`config.mk`:
```
export PLATFORM = ihp-sg13g2
export DESIGN_NAME = codec_op_sequencer_flat
export DESIGN_NICKNAME = d
export VERILOG_FILES = /design/src/rtl/codec_op_sequencer_if.sv /design/src/rtl/codec_op_sequencer.sv /design/src/flat_wrapper.sv
export SDC_FILE = /design/constraint.sdc
export NUM_CORES = 1
export LEC_CHECK = 0
export ABC_CLOCK_PERIOD_IN_PS = 1240
export BUFFER_PORTS_ARGS = -buffer_cell sg13g2_buf_2
export CORE_MARGIN = 24
export CORE_UTILIZATION = 45
export DETAILED_ROUTE_END_ITERATION = 6
export GPL_ROUTABILITY_DRIVEN = 0
export PLACE_DENSITY = 0.82
export RECOVER_POWER = 100
export SLEW_MARGIN = 20
export SYNTH_ARGS = -nofsm -noshare
export SYNTH_HDL_FRONTEND = slang
export SYNTH_SLANG_ARGS = --single-unit
```
`constraint.sdc`:
```
create_clock -name clk -period 1.24 [get_ports clk]
set_input_delay 0.186 -clock clk [delete_from_list [all_inputs] [get_ports clk]]
set_output_delay 0.186 -clock clk [all_outputs]
set_load 0.02 [all_outputs]
```
`src/rtl/codec_op_sequencer_if.sv`:
```
// APB slave port plus codec core control/status, bundled for the op sequencer.
// The sequencer uses the slave view; the fabric and core side use the master view.
interface codec_op_sequencer_if #(
  parameter int DATA_WIDTH      = 32,
  parameter int AMBA_ADDR_WIDTH = 32,
  parameter int AMBA_WORD       = 32
);
  logic [AMBA_ADDR_WIDTH-1:0] PADDR;
  logic                       PSEL;
  logic                       PENABLE;
  logic                       PWRITE;
  logic [AMBA_WORD-1:0]       PWDATA;
  logic [AMBA_WORD-1:0]       PRDATA;
  logic                       PSLVERR;

  logic                       core_start;
  logic [1:0]                 core_ctrl;
  logic [DATA_WIDTH-1:0]      core_data_in;
  logic [1:0]                 core_width;
  logic [DATA_WIDTH-1:0]      core_noise;
  logic                       core_done;
  logic [DATA_WIDTH-1:0]      core_data_out;
  logic [1:0]                 core_num_err;

  modport slave (
    input  PADDR, PSEL, PENABLE, PWRITE, PWDATA,
    output PRDATA, PSLVERR,
    output core_start, core_ctrl, core_data_in, core_width, core_noise,
    input  core_done, core_data_out, core_num_err
  );

  modport master (
    output PADDR, PSEL, PENABLE, PWRITE, PWDATA,
    input  PRDATA, PSLVERR,
    input  core_start, core_ctrl, core_data_in, core_width, core_noise,
    output core_done, core_data_out, core_num_err
  );
endinterface

```
`src/rtl/codec_op_sequencer.sv`:
```
// APB-programmed launcher for one codec core operation: start pulse, wait with timeout,
// latch result. Zero-wait-state APB; writes while busy or CTRL=3 are refused with PSLVERR.
module codec_op_sequencer #(
  parameter int DATA_WIDTH      = 32,
  parameter int AMBA_ADDR_WIDTH = 32,
  parameter int AMBA_WORD       = 32,
  parameter int TIMEOUT_CYCLES  = 64
) (
  input  logic                  clk,
  input  logic                  rst,
  codec_op_sequencer_if.slave   bus,
  output logic [DATA_WIDTH-1:0] data_out,
  output logic [1:0]            num_of_errors,
  output logic                  operation_done,
  output logic                  busy
);

  typedef enum logic [1:0] {
    ST_IDLE  = 2'd0,
    ST_START = 2'd1,
    ST_WAIT  = 2'd2,
    ST_DONE  = 2'd3
  } state_t;

  localparam logic [9:0] TO_LAST = 10'(TIMEOUT_CYCLES - 1);

  state_t                state_q, state_d;
  logic [1:0]            ctrl_q, ctrl_d;
  logic [DATA_WIDTH-1:0] din_q, din_d;
  logic [1:0]            width_q, width_d;
  logic [DATA_WIDTH-1:0] noise_q, noise_d;
  logic [9:0]            cnt_q, cnt_d;
  logic [DATA_WIDTH-1:0] dout_q, dout_d;
  logic [1:0]            nerr_q, nerr_d;

  logic                  wr_en;
  logic                  wr_bad;
  logic                  wr_ok;
  logic                  launch;
  logic [1:0]            addr;
  logic [AMBA_WORD-1:0]  prdata;
  logic                  unused_bits;

  assign unused_bits = ^{bus.PADDR, bus.PWDATA};

  always_comb begin
    addr   = bus.PADDR[3:2];
    wr_en  = bus.PSEL & bus.PENABLE & bus.PWRITE;
    // Registers feed the core directly, so any write outside IDLE must be refused.
    wr_bad = wr_en & ((state_q != ST_IDLE) |
                      ((addr == 2'd0) & (bus.PWDATA[1:0] == 2'b11)));
    wr_ok  = wr_en & ~wr_bad;
    launch = wr_ok & (addr == 2'd0);

    prdata = '0;
    if (bus.PSEL && !bus.PWRITE) begin
      case (addr)
        2'd0:    prdata = AMBA_WORD'(ctrl_q);
        2'd1:    prdata = AMBA_WORD'(din_q);
        2'd2:    prdata = AMBA_WORD'(width_q);
        default: prdata = AMBA_WORD'(noise_q);
      endcase
    end
  end

  always_comb begin
    ctrl_d  = ctrl_q;
    din_d   = din_q;
    width_d = width_q;
    noise_d = noise_q;
    if (wr_ok) begin
      case (addr)
        2'd0:    ctrl_d  = bus.PWDATA[1:0];
        2'd1:    din_d   = bus.PWDATA[DATA_WIDTH-1:0];
        2'd2:    width_d = bus.PWDATA[1:0];
        default: noise_d = bus.PWDATA[DATA_WIDTH-1:0];
      endcase
    end
  end

  always_comb begin
    state_d = state_q;
    cnt_d   = cnt_q;
    dout_d  = dout_q;
    nerr_d  = nerr_q;
    case (state_q)
      ST_IDLE: begin
        if (launch) state_d = ST_START;
      end
      ST_START: begin
        cnt_d   = '0;
        state_d = ST_WAIT;
      end
      ST_WAIT: begin
        if (bus.core_done) begin
          state_d = ST_DONE;
          dout_d  = bus.core_data_out;
          // Encode has no error count; the core's value is meaningless there.
          nerr_d  = (ctrl_q == 2'd0) ? 2'b00 : bus.core_num_err;
        end else if (cnt_q == TO_LAST) begin
          state_d = ST_DONE;
          dout_d  = '0;
          nerr_d  = 2'b11;
        end else begin
          cnt_d = cnt_q + 10'd1;
        end
      end
      ST_DONE: begin
        state_d = ST_IDLE;
      end
      default: begin
        state_d = ST_IDLE;
      end
    endcase
  end

  always_ff @(posedge clk or negedge rst) begin
    if (!rst) begin
      state_q <= ST_IDLE;
      ctrl_q  <= '0;
      din_q   <= '0;
      width_q <= '0;
      noise_q <= '0;
      cnt_q   <= '0;
      dout_q  <= '0;
      nerr_q  <= '0;
    end else begin
      state_q <= state_d;
      ctrl_q  <= ctrl_d;
      din_q   <= din_d;
      width_q <= width_d;
      noise_q <= noise_d;
      cnt_q   <= cnt_d;
      dout_q  <= dout_d;
      nerr_q  <= nerr_d;
    end
  end

  assign bus.PRDATA       = prdata;
  assign bus.PSLVERR      = wr_bad;
  assign bus.core_start   = (state_q == ST_START);
  assign bus.core_ctrl    = ctrl_q;
  assign bus.core_data_in = din_q;
  assign bus.core_width   = width_q;
  assign bus.core_noise   = noise_q;

  assign data_out       = dout_q;
  assign num_of_errors  = nerr_q;
  assign operation_done = (state_q == ST_DONE);
  assign busy           = (state_q != ST_IDLE);

endmodule
```
`src/flat_wrapper.sv`:
```
// flat-port wrapper written by rule: the top's interface ports become plain ports
module codec_op_sequencer_flat 
#(
  parameter int DATA_WIDTH      = 32,
  parameter int AMBA_ADDR_WIDTH = 32,
  parameter int AMBA_WORD       = 32,
  parameter int TIMEOUT_CYCLES  = 64
)
  (clk, rst, data_out, num_of_errors, operation_done, busy, bus_PADDR, bus_PSEL, bus_PENABLE, bus_PWRITE, bus_PWDATA, bus_PRDATA, bus_PSLVERR, bus_core_start, bus_core_ctrl, bus_core_data_in, bus_core_width, bus_core_noise, bus_core_done, bus_core_data_out, bus_core_num_err);
  codec_op_sequencer_if #(.DATA_WIDTH(DATA_WIDTH), .AMBA_ADDR_WIDTH(AMBA_ADDR_WIDTH), .AMBA_WORD(AMBA_WORD)) bus_i ();
  input  logic clk;
  input  logic rst;
  output logic [DATA_WIDTH-1:0] data_out;
  output logic [1:0] num_of_errors;
  output logic operation_done;
  output logic busy;
  input wire logic [$bits(bus_i.PADDR)-1:0] bus_PADDR;
  input wire logic [$bits(bus_i.PSEL)-1:0] bus_PSEL;
  input wire logic [$bits(bus_i.PENABLE)-1:0] bus_PENABLE;
  input wire logic [$bits(bus_i.PWRITE)-1:0] bus_PWRITE;
  input wire logic [$bits(bus_i.PWDATA)-1:0] bus_PWDATA;
  output wire logic [$bits(bus_i.PRDATA)-1:0] bus_PRDATA;
  output wire logic [$bits(bus_i.PSLVERR)-1:0] bus_PSLVERR;
  output wire logic [$bits(bus_i.core_start)-1:0] bus_core_start;
  output wire logic [$bits(bus_i.core_ctrl)-1:0] bus_core_ctrl;
  output wire logic [$bits(bus_i.core_data_in)-1:0] bus_core_data_in;
  output wire logic [$bits(bus_i.core_width)-1:0] bus_core_width;
  output wire logic [$bits(bus_i.core_noise)-1:0] bus_core_noise;
  input wire logic [$bits(bus_i.core_done)-1:0] bus_core_done;
  input wire logic [$bits(bus_i.core_data_out)-1:0] bus_core_data_out;
  input wire logic [$bits(bus_i.core_num_err)-1:0] bus_core_num_err;
  assign bus_i.PADDR = bus_PADDR;
  assign bus_i.PSEL = bus_PSEL;
  assign bus_i.PENABLE = bus_PENABLE;
  assign bus_i.PWRITE = bus_PWRITE;
  assign bus_i.PWDATA = bus_PWDATA;
  assign bus_PRDATA = bus_i.PRDATA;
  assign bus_PSLVERR = bus_i.PSLVERR;
  assign bus_core_start = bus_i.core_start;
  assign bus_core_ctrl = bus_i.core_ctrl;
  assign bus_core_data_in = bus_i.core_data_in;
  assign bus_core_width = bus_i.core_width;
  assign bus_core_noise = bus_i.core_noise;
  assign bus_i.core_done = bus_core_done;
  assign bus_i.core_data_out = bus_core_data_out;
  assign bus_i.core_num_err = bus_core_num_err;
  codec_op_sequencer #(.DATA_WIDTH(DATA_WIDTH), .AMBA_ADDR_WIDTH(AMBA_ADDR_WIDTH), .AMBA_WORD(AMBA_WORD), .TIMEOUT_CYCLES(TIMEOUT_CYCLES)) u_core (.clk(clk), .rst(rst), .bus(bus_i), .data_out(data_out), .num_of_errors(num_of_errors), .operation_done(operation_done), .busy(busy));
endmodule
```
# == Word-level counts from Yosys, hierarchy flattened ==
# Index checks and enable logic that the tools add are counted.
# Widths: inputs -> output; s select.
# word_totals
ff_bits,114
out_inout_bits,138
# classes
addsub,1
n_eq_ne,11
muxes,13
bitwise,9
reduce_logical,16
# ops
op,count
$mux 32,3
$pmux 32 s3,1
$mux 10,2
$pmux 10 s2,1
$reduce_and 2->1,6
$add 10x1->10 const B,1
$eq 10x6->1 const B,1
$mux 2,5
$eq 2x2->1 const B,4
$pmux 2 s4,1
$and 1x1->1,6
$logic_not 2->1,3
$reduce_bool 2->1,3
$eq 2x1->1 const B,2
$ne 2x2->1 const B,2
$ne 3x2->1 const B,1
$reduce_and 3->1,1
$reduce_or 3->1,1
$ne 2x1->1 const B,1
$not 1->1,2
$logic_and 1x1->1,1
$logic_not 1->1,1
$or 1x1->1,1

# == Longest topological paths before layout ==
# Gate-level depths: netlist of run 1.
# logic_depth
depth_word,9
mapped_depth,8

# == Worst setup path after synthesis of run 1 ==
# Ideal clock, no wire load.
# synth_timing
path_kind,reg2reg
startpoint,register u_core.state_q[0]
endpoint,register u_core.din_q[10] (netlist: u_core.bus.core_data_in[10])
arrival_ps,997
slack_ps,120
stages_incl_launch_ff,9
n_path_buf,4
synth_period_minus_slack_ps,1120
cell_sequence,dfrbpq_1 buf_4 or2_1 buf_4 nor2_2 and3_1 buf_2 buf_8 mux2_1
# synth_between
elab_chain_cells,6
# synth_rtl
element,line,source
start: declaration,codec_op_sequencer.sv:27,"state_t state_q, state_d;"
start signal: assignment,codec_op_sequencer.sv:128,state_q <= state_d;
$reduce_bool 2->1,-,
via busy,flat_wrapper.sv:16,output logic busy;
$or 1x1->1,codec_op_sequencer.sv:50,wr_bad = wr_en & ((state_q != ST_IDLE) |
$and 1x1->1,codec_op_sequencer.sv:50,
$not 1->1,codec_op_sequencer.sv:52,wr_ok = wr_en & ~wr_bad;
$and 1x1->1,codec_op_sequencer.sv:52,
$reduce_and 2->1 (no source line),-,
end signal: assignment,codec_op_sequencer.sv:130,din_q <= din_d;
end: declaration,codec_op_sequencer.sv:29,"logic [DATA_WIDTH-1:0] din_q, din_d;"
# The timed path passes the listed nets, and every way through them passes these cells.
# A chain may end at the register's enable or synchronous reset.

# == Worst setup path after layout of run 1 ==
# layout_timing
startpoint,input port bus_PSEL
endpoint,output port bus_PRDATA[30]
# layout_between
elab_chain_cells,2
# layout_rtl
element,line,source
start: declaration,flat_wrapper.sv:18,input wire logic [$bits(bus_i.PSEL)-1:0] bus_PSEL;
$logic_and 1x1->1,codec_op_sequencer.sv:56,if (bus.PSEL && !bus.PWRITE) begin
$mux 32,codec_op_sequencer.sv:56,
end: declaration,flat_wrapper.sv:22,output wire logic [$bits(bus_i.PRDATA)-1:0] bus_PRDATA;
# Every way passes these cells.

==> impl_metrics.env, run 1 <==
export IMPL_status="finished, violations left"
export IMPL_violations="max-fanout violations, negative setup slack"
export IMPL_hpwlAfterDp_mm=20.31
export IMPL_syn_area_sq_um=9678
export IMPL_cts_buffers=49
export IMPL_wl_metal2_mm=14.01
export IMPL_r2r_cells=6
export IMPL_syn_to_final_growth_pct=39.86
export IMPL_grt_pass1_vias=4990
export IMPL_seq_area_frac_synth_pct=57.71
export IMPL_drt_iter0_drc=256
export IMPL_synthFlopType="dfrbpq_1"
export IMPL_ir_worst_vdd_uv=12880
export IMPL_cap_violations=0
export IMPL_p_clk_share_pct=31.0
export IMPL_rsz0062_at_grt="true"
export IMPL_grt_pass1_wl_mm=38.62
export IMPL_dieHeight_microns=194.7
export IMPL_std_cell_rows=38
export IMPL_start_kind="input port"
export IMPL_slew_viol_final=0
export IMPL_switching_share_pct=26.28
export IMPL_fin_ws_ns=-0.002435
export IMPL_power_frac_comb_pct=23.0
export IMPL_critical_path_arrival_ns=1.06
export IMPL_pwr_density_cell_nw_per_um2=1274
export IMPL_hold_ws_ns=0.02549
export IMPL_endpoint="bus_PRDATA[30]"
export IMPL_wl_metal3_mm=11.21
export IMPL_synth_area_leaders="dfrbpq_1, mux2_1, and2_1, a21o_1, a21oi_1"
export IMPL_ios=242
export IMPL_critPathMaxStageDelay_ns=0.17
export IMPL_die_w_microns=194.7
export IMPL_finalWirelength_mm=25.74
export IMPL_firstDrtPassIters=4
export IMPL_wl_metal4_microns=525
export IMPL_postRouteAntennaNets=0
export IMPL_num_tap_cells=0
export IMPL_yosys_cell_count_top_type="dfrbpq_1"
export IMPL_synth_cell_types=31
export IMPL_cp_required_ns=1.05
export IMPL_reg2reg_slack_ns=0.04
export IMPL_synth_nets=579
export IMPL_fin_crit_ns=1.242
export IMPL_htree_num_levels=5
export IMPL_grt_max_degree=17
export IMPL_synth_top_area_share_pct=57.71
export IMPL_path_cells="buf_1 -> nor2b_1 -> nand2_1 -> buf_2 -> buf_1 -> nor2_1 -> buf_2"
export IMPL_core_sq_um=21030
export IMPL_ys_top_cells_by_count="dfrbpq_1, and2_1, mux2_1"
export IMPL_p_sw_mw=4.530
export IMPL_endpoint_kind="primary output"
export IMPL_nets=901
export IMPL_wl_per_cell_microns=31.82
export IMPL_vias=4763
export IMPL_clk_latency_ns=0.36
export IMPL_utilization_pct=64.37
export IMPL_hp_class="in -> reg"
export IMPL_layout_drive_gt1_share_pct=21.63
export IMPL_pwr_share_seq_pct=46.0
export IMPL_clk_pin_slew_ns=0.02
export IMPL_antenna_cells=0
export IMPL_hp_start="bus_PWDATA[8]"
export IMPL_hold_viol_final=0
export IMPL_critPathLaunch="bus_PSEL"
export IMPL_synth_area_leader_cell="dfrbpq_1"
export IMPL_period_share_pct=100.2
export IMPL_drc=0
export IMPL_fmax_mhz=804.9
export IMPL_io_buffers=211
export IMPL_fanout_violations=1
export IMPL_p_total_mw=17.24
export IMPL_cts_num_sinks=114
export IMPL_initial_core_util_pct=46.02
export IMPL_clock_skew_ns=0.007241
export IMPL_worst_pin_slew_ns=0.3027
export IMPL_cts_root_buf="buf_8"
export IMPL_critPathKind="in -> out"
export IMPL_r2r_start="u_core.state_q[0]"
export IMPL_reg2reg_to="u_core.bus.core_noise[16]"
export IMPL_critPathMaxFanout=8
export IMPL_clockBufferDepth=3
export IMPL_maxSlewHeadroom_pct=87.93
export IMPL_overflow=0
export IMPL_setup_violations_final=1
export IMPL_synth_seq_cells=114
export IMPL_cp_slowest_cell="buf_1"
export IMPL_cts_tree="done"
export IMPL_track_usage_pct=8.912
export IMPL_internal_power_mw=12.71
export IMPL_ys_warnings_count=1
export IMPL_dieArea_sq_um=37890
export IMPL_antenna_found_initial=0
export IMPL_p_leak_nw=584.8
export IMPL_avgSynthCellArea_sq_um=20.37
export IMPL_syn_inst=475
export IMPL_routed_via_density=5.888
==> final cells by class <==
type                            count  area (sq um)
Fill cell                        1019          7493
Clock buffer                       49          1504
Multi-Input combinational cell    318          3651
Clock inverter                     14         76.20
Sequential cell                   114          5587
Inverter                            9         52.62
Timing Repair Buffer              305          2665
==> critical path: cells and delay by family <==
| kind | cells | cell delay, ns |
|---|---|---|
| buffers and inverters | 4 | 0.51 |
| AND/OR/NAND/NOR | 3 | 0.36 |
==> cells in the final DEF (no fill, tap or decap), types with 8 or more instances in the layout <==
cell type,n
buf_1,181
nand2_1,13
a21o_1,33
nor4_1,8
mux2_1,66
buf_16,16
inv_1,21
o21ai_1,10
and2_1,68
a21oi_1,36
buf_2,104
dfrbpq_1,113
nor2_1,43
buf_8,45
==> per-layer routing <==
layer   global-route usage, %  part of all wire (%)  vias to the layer above
Metal1                      -                     -                     2387
Metal5                      0                     0                        -
Metal2                  22.93                    54                     2249
Metal4                 0.1721                   2.0                        0
Metal3                  13.58                    44                      127
==> how the worst min path moves through the flow <==
stage	to	cells after the start
2_1_floorplan	u_core.bus.core_ctrl[0]	0
4_1_cts	u_core.bus.core_noise[12]	2
3_3_place_gp	u_core.num_of_errors[1]	2
5_1_grt	u_core.bus.core_noise[8]	2
3_5_place_dp	u_core.num_of_errors[1]	2
6_report	u_core.bus.core_data_in[8]	2
==> kinds of logic after synthesis <==
logic type | Yosys count | synth area share [%]
and+or+nand+nor | 162 | 14.68
DFF | 114 | 57.71
AOI/OAI and AO/OA | 87 | 9.653
muxes | 68 | 13.16
buffers and inverters | 43 | 4.650
xor gates and xnor gates | 1 | 0.1500
==> registers in the layout, indices dropped and copies added (netlist names) <==
signal                   count
u_core.bus.core_ctrl         2
u_core.bus.core_data_in     32
u_core.bus.core_noise       32
u_core.bus.core_width        2
u_core.cnt_q                10
u_core.data_out             32
u_core.num_of_errors         2
u_core.state_q               2
==> what timing repair did <==
action | CTS | global route
setup buffers | 0 | 8
hold buffers | 1 | 4
endpoints found under the setup margin | 2 | 72
hold endpoints to repair | 1 | 5
resized for setup | 4 | 12
pin swaps | 0 | 4
==> power by group through the flow <==
stage               Combinational (mW)  Sequential, mW  Clock [mW]
floorplan                         1.55            8.58           0
global placement                  4.10            7.89           0
detailed placement                4.22            7.96           0
CTS                               4.26            7.94        5.37
global route                      4.28            8.08        5.59
finish                            3.96            7.93        5.34
==> through the flow <==
step / cell area [sq um] / TNS [ns] / worst slack, ns / std cells
floorplan: 9678 / 0 / 0.1204 / 475
global placement: 12000 / 0 / 0.08324 / 732
detailed placement: 12010 / 0 / 0.01599 / 733
CTS: 13610 / -0.002435 / -0.002435 / 797
global route: 13540 / -1.343 / -0.05061 / 809
finish: 13540 / -0.002435 / -0.002435 / 809
(Power assumes the default switching activity.)
==> run 2: changes to the inputs <==
--- a/config.mk
+++ b/config.mk
@@ -13,6 +13,7 @@
 export GPL_ROUTABILITY_DRIVEN = 0
 export PLACE_DENSITY = 0.82
 export RECOVER_POWER = 100
+export SKIP_CTS_REPAIR_TIMING = 1
 export SLEW_MARGIN = 20
 export SYNTH_ARGS = -nofsm -noshare
 export SYNTH_HDL_FRONTEND = slang
==> impl_metrics.env, run 2 (synthesized netlist as in run 1, its figures left out) <==
export IMPL_status="finished, violations left"
export IMPL_violations="max-fanout violations"
export IMPL_ir_worst_vdd_uv=12900
export IMPL_p_total_mw=17.22
export IMPL_grt_pass1_wl_mm=38.60
export IMPL_p_clk_share_pct=31.0
export IMPL_r2r_start="u_core.state_q[0]"
export IMPL_maxSlewHeadroom_pct=89.20
export IMPL_drc=0
export IMPL_drt_iter0_drc=291
export IMPL_min_path_cells=3
export IMPL_critPathKind="in -> out"
export IMPL_overflow=0
export IMPL_slew_viol_final=0
export IMPL_cts_buffers=49
export IMPL_layout_drive_gt1_share_pct=21.41
export IMPL_dieArea_sq_um=37890
export IMPL_critPathLaunch="bus_PSEL"
export IMPL_fin_crit_ns=1.234
export IMPL_core_sq_um=21030
export IMPL_worst_pin_slew_ns=0.2707
export IMPL_pwr_share_seq_pct=46.0
export IMPL_stdcell_count=808
export IMPL_htree_num_levels=5
export IMPL_layout_common_cells="buf_1, dfrbpq_1, buf_2, and2_1, mux2_1"
export IMPL_p_leak_nw=585.5
export IMPL_vias=4747
export IMPL_reg2reg_slack_ns=0.06
export IMPL_critPathMaxFanout=8
export IMPL_cp_num_cells=7
export IMPL_dieHeight_microns=194.7
export IMPL_reg2reg_to="u_core.bus.core_data_in[28]"
export IMPL_layout_commonest_cell="buf_1"
export IMPL_postRouteAntennaNets=0
export IMPL_start_kind="input port"
export IMPL_die_w_microns=194.7
export IMPL_fmax_mhz=810.5
export IMPL_finalWirelength_mm=25.67
export IMPL_io_buffers=211
export IMPL_utilization_pct=64.23
export IMPL_cp_required_ns=1.05
export IMPL_cp_slowest_cell="buf_1"
export IMPL_placed_cells=733
export IMPL_setup_violations_final=0
export IMPL_fanout_violations=1
export IMPL_rsz0062_at_grt="true"
export IMPL_critical_path_arrival_ns=1.05
export IMPL_worst_path_buf_inv=4
export IMPL_grt_max_degree=17
export IMPL_switching_share_pct=26.23
export IMPL_wl_per_cell_microns=31.77
export IMPL_grt_pass1_vias=4985
export IMPL_hold_viol_final=0
export IMPL_routed_via_density=5.875
export IMPL_hpwlAfterDp_mm=20.31
export IMPL_p_sw_mw=4.518
export IMPL_tns_ns=0
export IMPL_hp_class="in -> reg"
export IMPL_path_cells="buf_1 -> nor2b_1 -> nand2_1 -> buf_2 -> buf_1 -> nor2_1 -> buf_2"
export IMPL_ios=242
export IMPL_track_usage_pct=8.910
export IMPL_cts_root_buf="buf_8"
export IMPL_antenna_found_initial=0
export IMPL_nets=900
export IMPL_cpLargestDelayFamily="buffers and inverters"
export IMPL_std_cell_rows=38
export IMPL_period_share_pct=99.50
export IMPL_cap_violations=0
export IMPL_clockBufferDepth=3
export IMPL_endpoint_kind="primary output"
export IMPL_cts_num_sinks=114
export IMPL_pwr_density_cell_nw_per_um2=1275
export IMPL_cts_tree="done"
export IMPL_firstDrtPassIters=4
export IMPL_syn_to_final_growth_pct=39.56
export IMPL_num_tap_cells=0
export IMPL_critPathMaxStageDelay_ns=0.17
export IMPL_antenna_cells=0
export IMPL_clock_skew_ns=0.007270
export IMPL_endpoint="bus_PRDATA[24]"
export IMPL_initial_core_util_pct=46.02
export IMPL_clk_pin_slew_ns=0.02
export IMPL_internal_power_mw=12.70
export IMPL_clk_latency_ns=0.36
export IMPL_r2r_cells=6
export IMPL_power_frac_comb_pct=23.0
[run 2: cell types whose count changed in the layout (fill, tap and decap cells not counted), sizes merged]
cell / delta
dlygate4sd3: -1
[run 2: routing by layer]
layer	GRT usage (%)	vias to the layer above	wire [microns]
Metal5	0	-	7
Metal4	0.1721	3	624
Metal3	13.58	124	11150
Metal2	22.92	2236	13890
Metal1	-	2384	-
[run 2: metrics by stage]
stage               hold WS (ns)  area (sq um)  worst slack [ns]
floorplan                 0.2824          9678            0.1204
global placement          0.2868         12000           0.08324
detailed placement        0.2922         12010           0.01599
CTS                    -0.009818         13590           -0.1685
global route            0.001799         13510          -0.05119
finish                  0.005696         13510          0.006208
[run 2: worst min-delay path by stage]
stage                                  startpoint                        to  slack (ns)
after floorplan                               rst   u_core.bus.core_ctrl[0]        0.28
after global placement    u_core.num_of_errors[1]   u_core.num_of_errors[1]        0.29
after detailed placement  u_core.num_of_errors[1]   u_core.num_of_errors[1]        0.29
after CTS                     bus_core_num_err[1]   u_core.num_of_errors[1]       -0.01
after global routing                bus_PWDATA[8]  u_core.bus.core_noise[8]       0.002
final                         bus_core_num_err[1]   u_core.num_of_errors[1]       0.006
[run 2: layout make-up]
class / instances / area, sq um
clock buffer: 49 / 1504
multi-input combinational: 318 / 3651
clock inverter: 14 / 76.20
sequential: 114 / 5587
fill: 1021 / 7523
inverter: 9 / 50.80
timing repair buffer: 304 / 2638
[run 2: power by group through the flow]
| stage | logic, mW | clock network (mW) | registers [mW] |
|---|---|---|---|
| 5_1_grt | 4.28 | 5.58 | 8.07 |
| 3_3_place_gp | 4.10 | 0 | 7.89 |
| 3_5_place_dp | 4.22 | 0 | 7.96 |
| 4_1_cts | 4.25 | 5.37 | 7.94 |
| 2_1_floorplan | 1.55 | 0 | 8.58 |
| 6_report | 3.96 | 5.34 | 7.93 |
[run 2: worst min-delay path: stages]
cell and delay [ns]:
buf_2 0.06, o21ai_1 0.04, a22oi_1 0.04
==> run 3: changes to the inputs <==
--- a/config.mk
+++ b/config.mk
@@ -5,13 +5,13 @@
 export SDC_FILE = /design/constraint.sdc
 export NUM_CORES = 1
 export LEC_CHECK = 0
-export ABC_CLOCK_PERIOD_IN_PS = 1240
+export ABC_CLOCK_PERIOD_IN_PS = 1050
 export BUFFER_PORTS_ARGS = -buffer_cell sg13g2_buf_2
 export CORE_MARGIN = 24
 export CORE_UTILIZATION = 45
 export DETAILED_ROUTE_END_ITERATION = 6
 export GPL_ROUTABILITY_DRIVEN = 0
-export PLACE_DENSITY = 0.82
+export PLACE_DENSITY = 0.85
 export RECOVER_POWER = 100
 export SKIP_CTS_REPAIR_TIMING = 1
 export SLEW_MARGIN = 20
==> constraint.sdc (replaced) <==
create_clock -name clk -period 1.05 [get_ports clk]
set_input_delay 0.1575 -clock clk [delete_from_list [all_inputs] [get_ports clk]]
set_output_delay 0.1575 -clock clk [all_outputs]
set_load 0.02 [all_outputs]
==> impl_metrics.env, run 3 (synthesized netlist as in run 1, its figures left out) <==
export IMPL_drc=0
export IMPL_cts_root_buf="buf_8"
export IMPL_status="finished, violations left"
export IMPL_rsz0062_at_grt="true"
export IMPL_die_w_microns=194.7
export IMPL_hold_ws_ns=0.01733
export IMPL_worst_path_buf_inv=3
export IMPL_utilization_pct=73.25
export IMPL_vias=5469
export IMPL_drt_iter0_drc=465
export IMPL_cp_required_ns=1.29
export IMPL_critPathMaxFanout=8
export IMPL_clockBufferDepth=3
export IMPL_cts_num_sinks=114
export IMPL_overflow=0
export IMPL_pwr_density_cell_nw_per_um2=1428
export IMPL_place_area_sq_um=12280
export IMPL_fanout_violations=1
export IMPL_violations="max-fanout violations, negative setup slack"
export IMPL_critPathKind="reg -> reg"
export IMPL_critPathMaxStageDelay_ns=0.19
export IMPL_hold_viol_final=0
export IMPL_ios=242
export IMPL_hp_class="in -> reg"
export IMPL_num_tap_cells=0
export IMPL_fin_ws_ns=-0.08663
export IMPL_std_cell_rows=38
export IMPL_cp_slowest_cell="dfrbpq_2"
export IMPL_cpLargestDelayFamily="simple AND/OR/NAND/NOR gates"
export IMPL_clock_skew_ns=0.01107
export IMPL_path_cells="or2_1 -> buf_2 -> nor2_2 -> and3_2 -> buf_16 -> buf_16 -> mux2_1"
export IMPL_p_leak_nw=523.0
export IMPL_setup_violations_final=104
export IMPL_antenna_found_initial=0
export IMPL_grt_pass1_vias=5007
export IMPL_firstDrtPassIters=5
export IMPL_postRouteAntennaNets=0
export IMPL_clk_latency_ns=0.37
export IMPL_wl_per_cell_microns=34.70
export IMPL_initial_core_util_pct=46.02
export IMPL_period_share_pct=108.3
export IMPL_hpwlAfterDp_mm=20.30
export IMPL_io_buffers=211
export IMPL_fin_crit_ns=1.137
export IMPL_slew_viol_final=0
export IMPL_fmax_mhz=879.8
export IMPL_design_area_sq_um=15400
export IMPL_finalWirelength_mm=31.51
export IMPL_layout_common_cells="buf_1, buf_2, dfrbpq_1, and2_1, mux2_1"
export IMPL_layout_commonest_cell="buf_1"
export IMPL_cts_buffers=49
export IMPL_worst_pin_slew_ns=0.2653
export IMPL_ir_worst_vdd_uv=9704
export IMPL_routed_via_density=6.023
export IMPL_cap_violations=0
export IMPL_core_sq_um=21030
export IMPL_maxSlewHeadroom_pct=89.42
export IMPL_cts_tree="done"
export IMPL_dieArea_sq_um=37890
export IMPL_critical_path_arrival_ns=1.37
export IMPL_clk_pin_slew_ns=0.03
export IMPL_endpoint_kind="flip-flop"
export IMPL_antenna_cells=0
export IMPL_htree_num_levels=5
export IMPL_layout_drive_gt1_share_pct=37.00
export IMPL_cp_common_cell="buf_16"
export IMPL_track_usage_pct=9.021
export IMPL_nets=1000
export IMPL_start_kind="flip-flop"
export IMPL_grt_max_degree=17
export IMPL_grt_pass1_wl_mm=39.09
export IMPL_syn_to_final_growth_pct=59.17
export IMPL_dieHeight_microns=194.7
run 3: cell count changes in the layout (fill, tap and decap cells not counted), moves of 7 or more:
cell           delta
dfrbpq_2         +42
buf_2            +43
a21oi_2          +24
nor2_2           +22
a21oi_1          -24
dlygate4sd3_1    +24
buf_16            +7
dfrbpq_1         -42
buf_8            +17
nor2_1           -22
run 3: layout make-up:
cell class              count  area, sq um
flip-flops and latches    114         5663
fillers                   830         5625
repair buffers            404         4233
multi-input cells         318         3872
clock buffers              49         1504
clock inverters            14        76.20
inverters                   9        56.25
run 3: path summary, 6_finish.rpt:
check / start / endpoint / slack, ns / cells past startpoint
worst min register to register: u_core.num_of_errors[1] / u_core.num_of_errors[1] / 0.30 / 2
min in group asynchronous: rst / u_core.bus.core_noise[2] / 0.22 / 2
worst min-delay path: bus_PWDATA[27] / u_core.bus.core_data_in[27] / 0.02 / 2
worst max register to register: u_core.state_q[1] / u_core.bus.core_data_in[2] / -0.09 / 7
max in group asynchronous: rst / u_core.bus.core_noise[1] / 0.08 / 4
worst max-delay path: u_core.state_q[1] / u_core.bus.core_data_in[2] / -0.09 / 7
run 3: per-stage QoR:
stage	cells	TNS (ns)	worst slack (ns)	total power, mW
2_1_floorplan	475	-1.030	-0.02558	12.00
3_3_place_gp	745	-1.512	-0.05330	14.28
3_5_place_dp	745	-3.360	-0.09941	14.50
4_1_cts	808	-1.432	-0.2614	20.95
5_1_grt	908	-9.901	-0.1333	22.84
6_report	908	-4.286	-0.08663	22.00
run 3: report_power, final:
group          internal [mW]  switching [mW]
Sequential              8.61           0.925
Clock                   4.55            1.90
Combinational           2.79            3.23
run 3: routing by layer:
metal	wire [microns]	GRT usage [%]	share of wire [%]	vias up
Metal1	-	-	-	2582
Metal2	16480	22.11	52	2605
Metal4	1829	0	5.8	4
Metal5	39	0	0.12	-
Metal3	13160	14.75	42	278
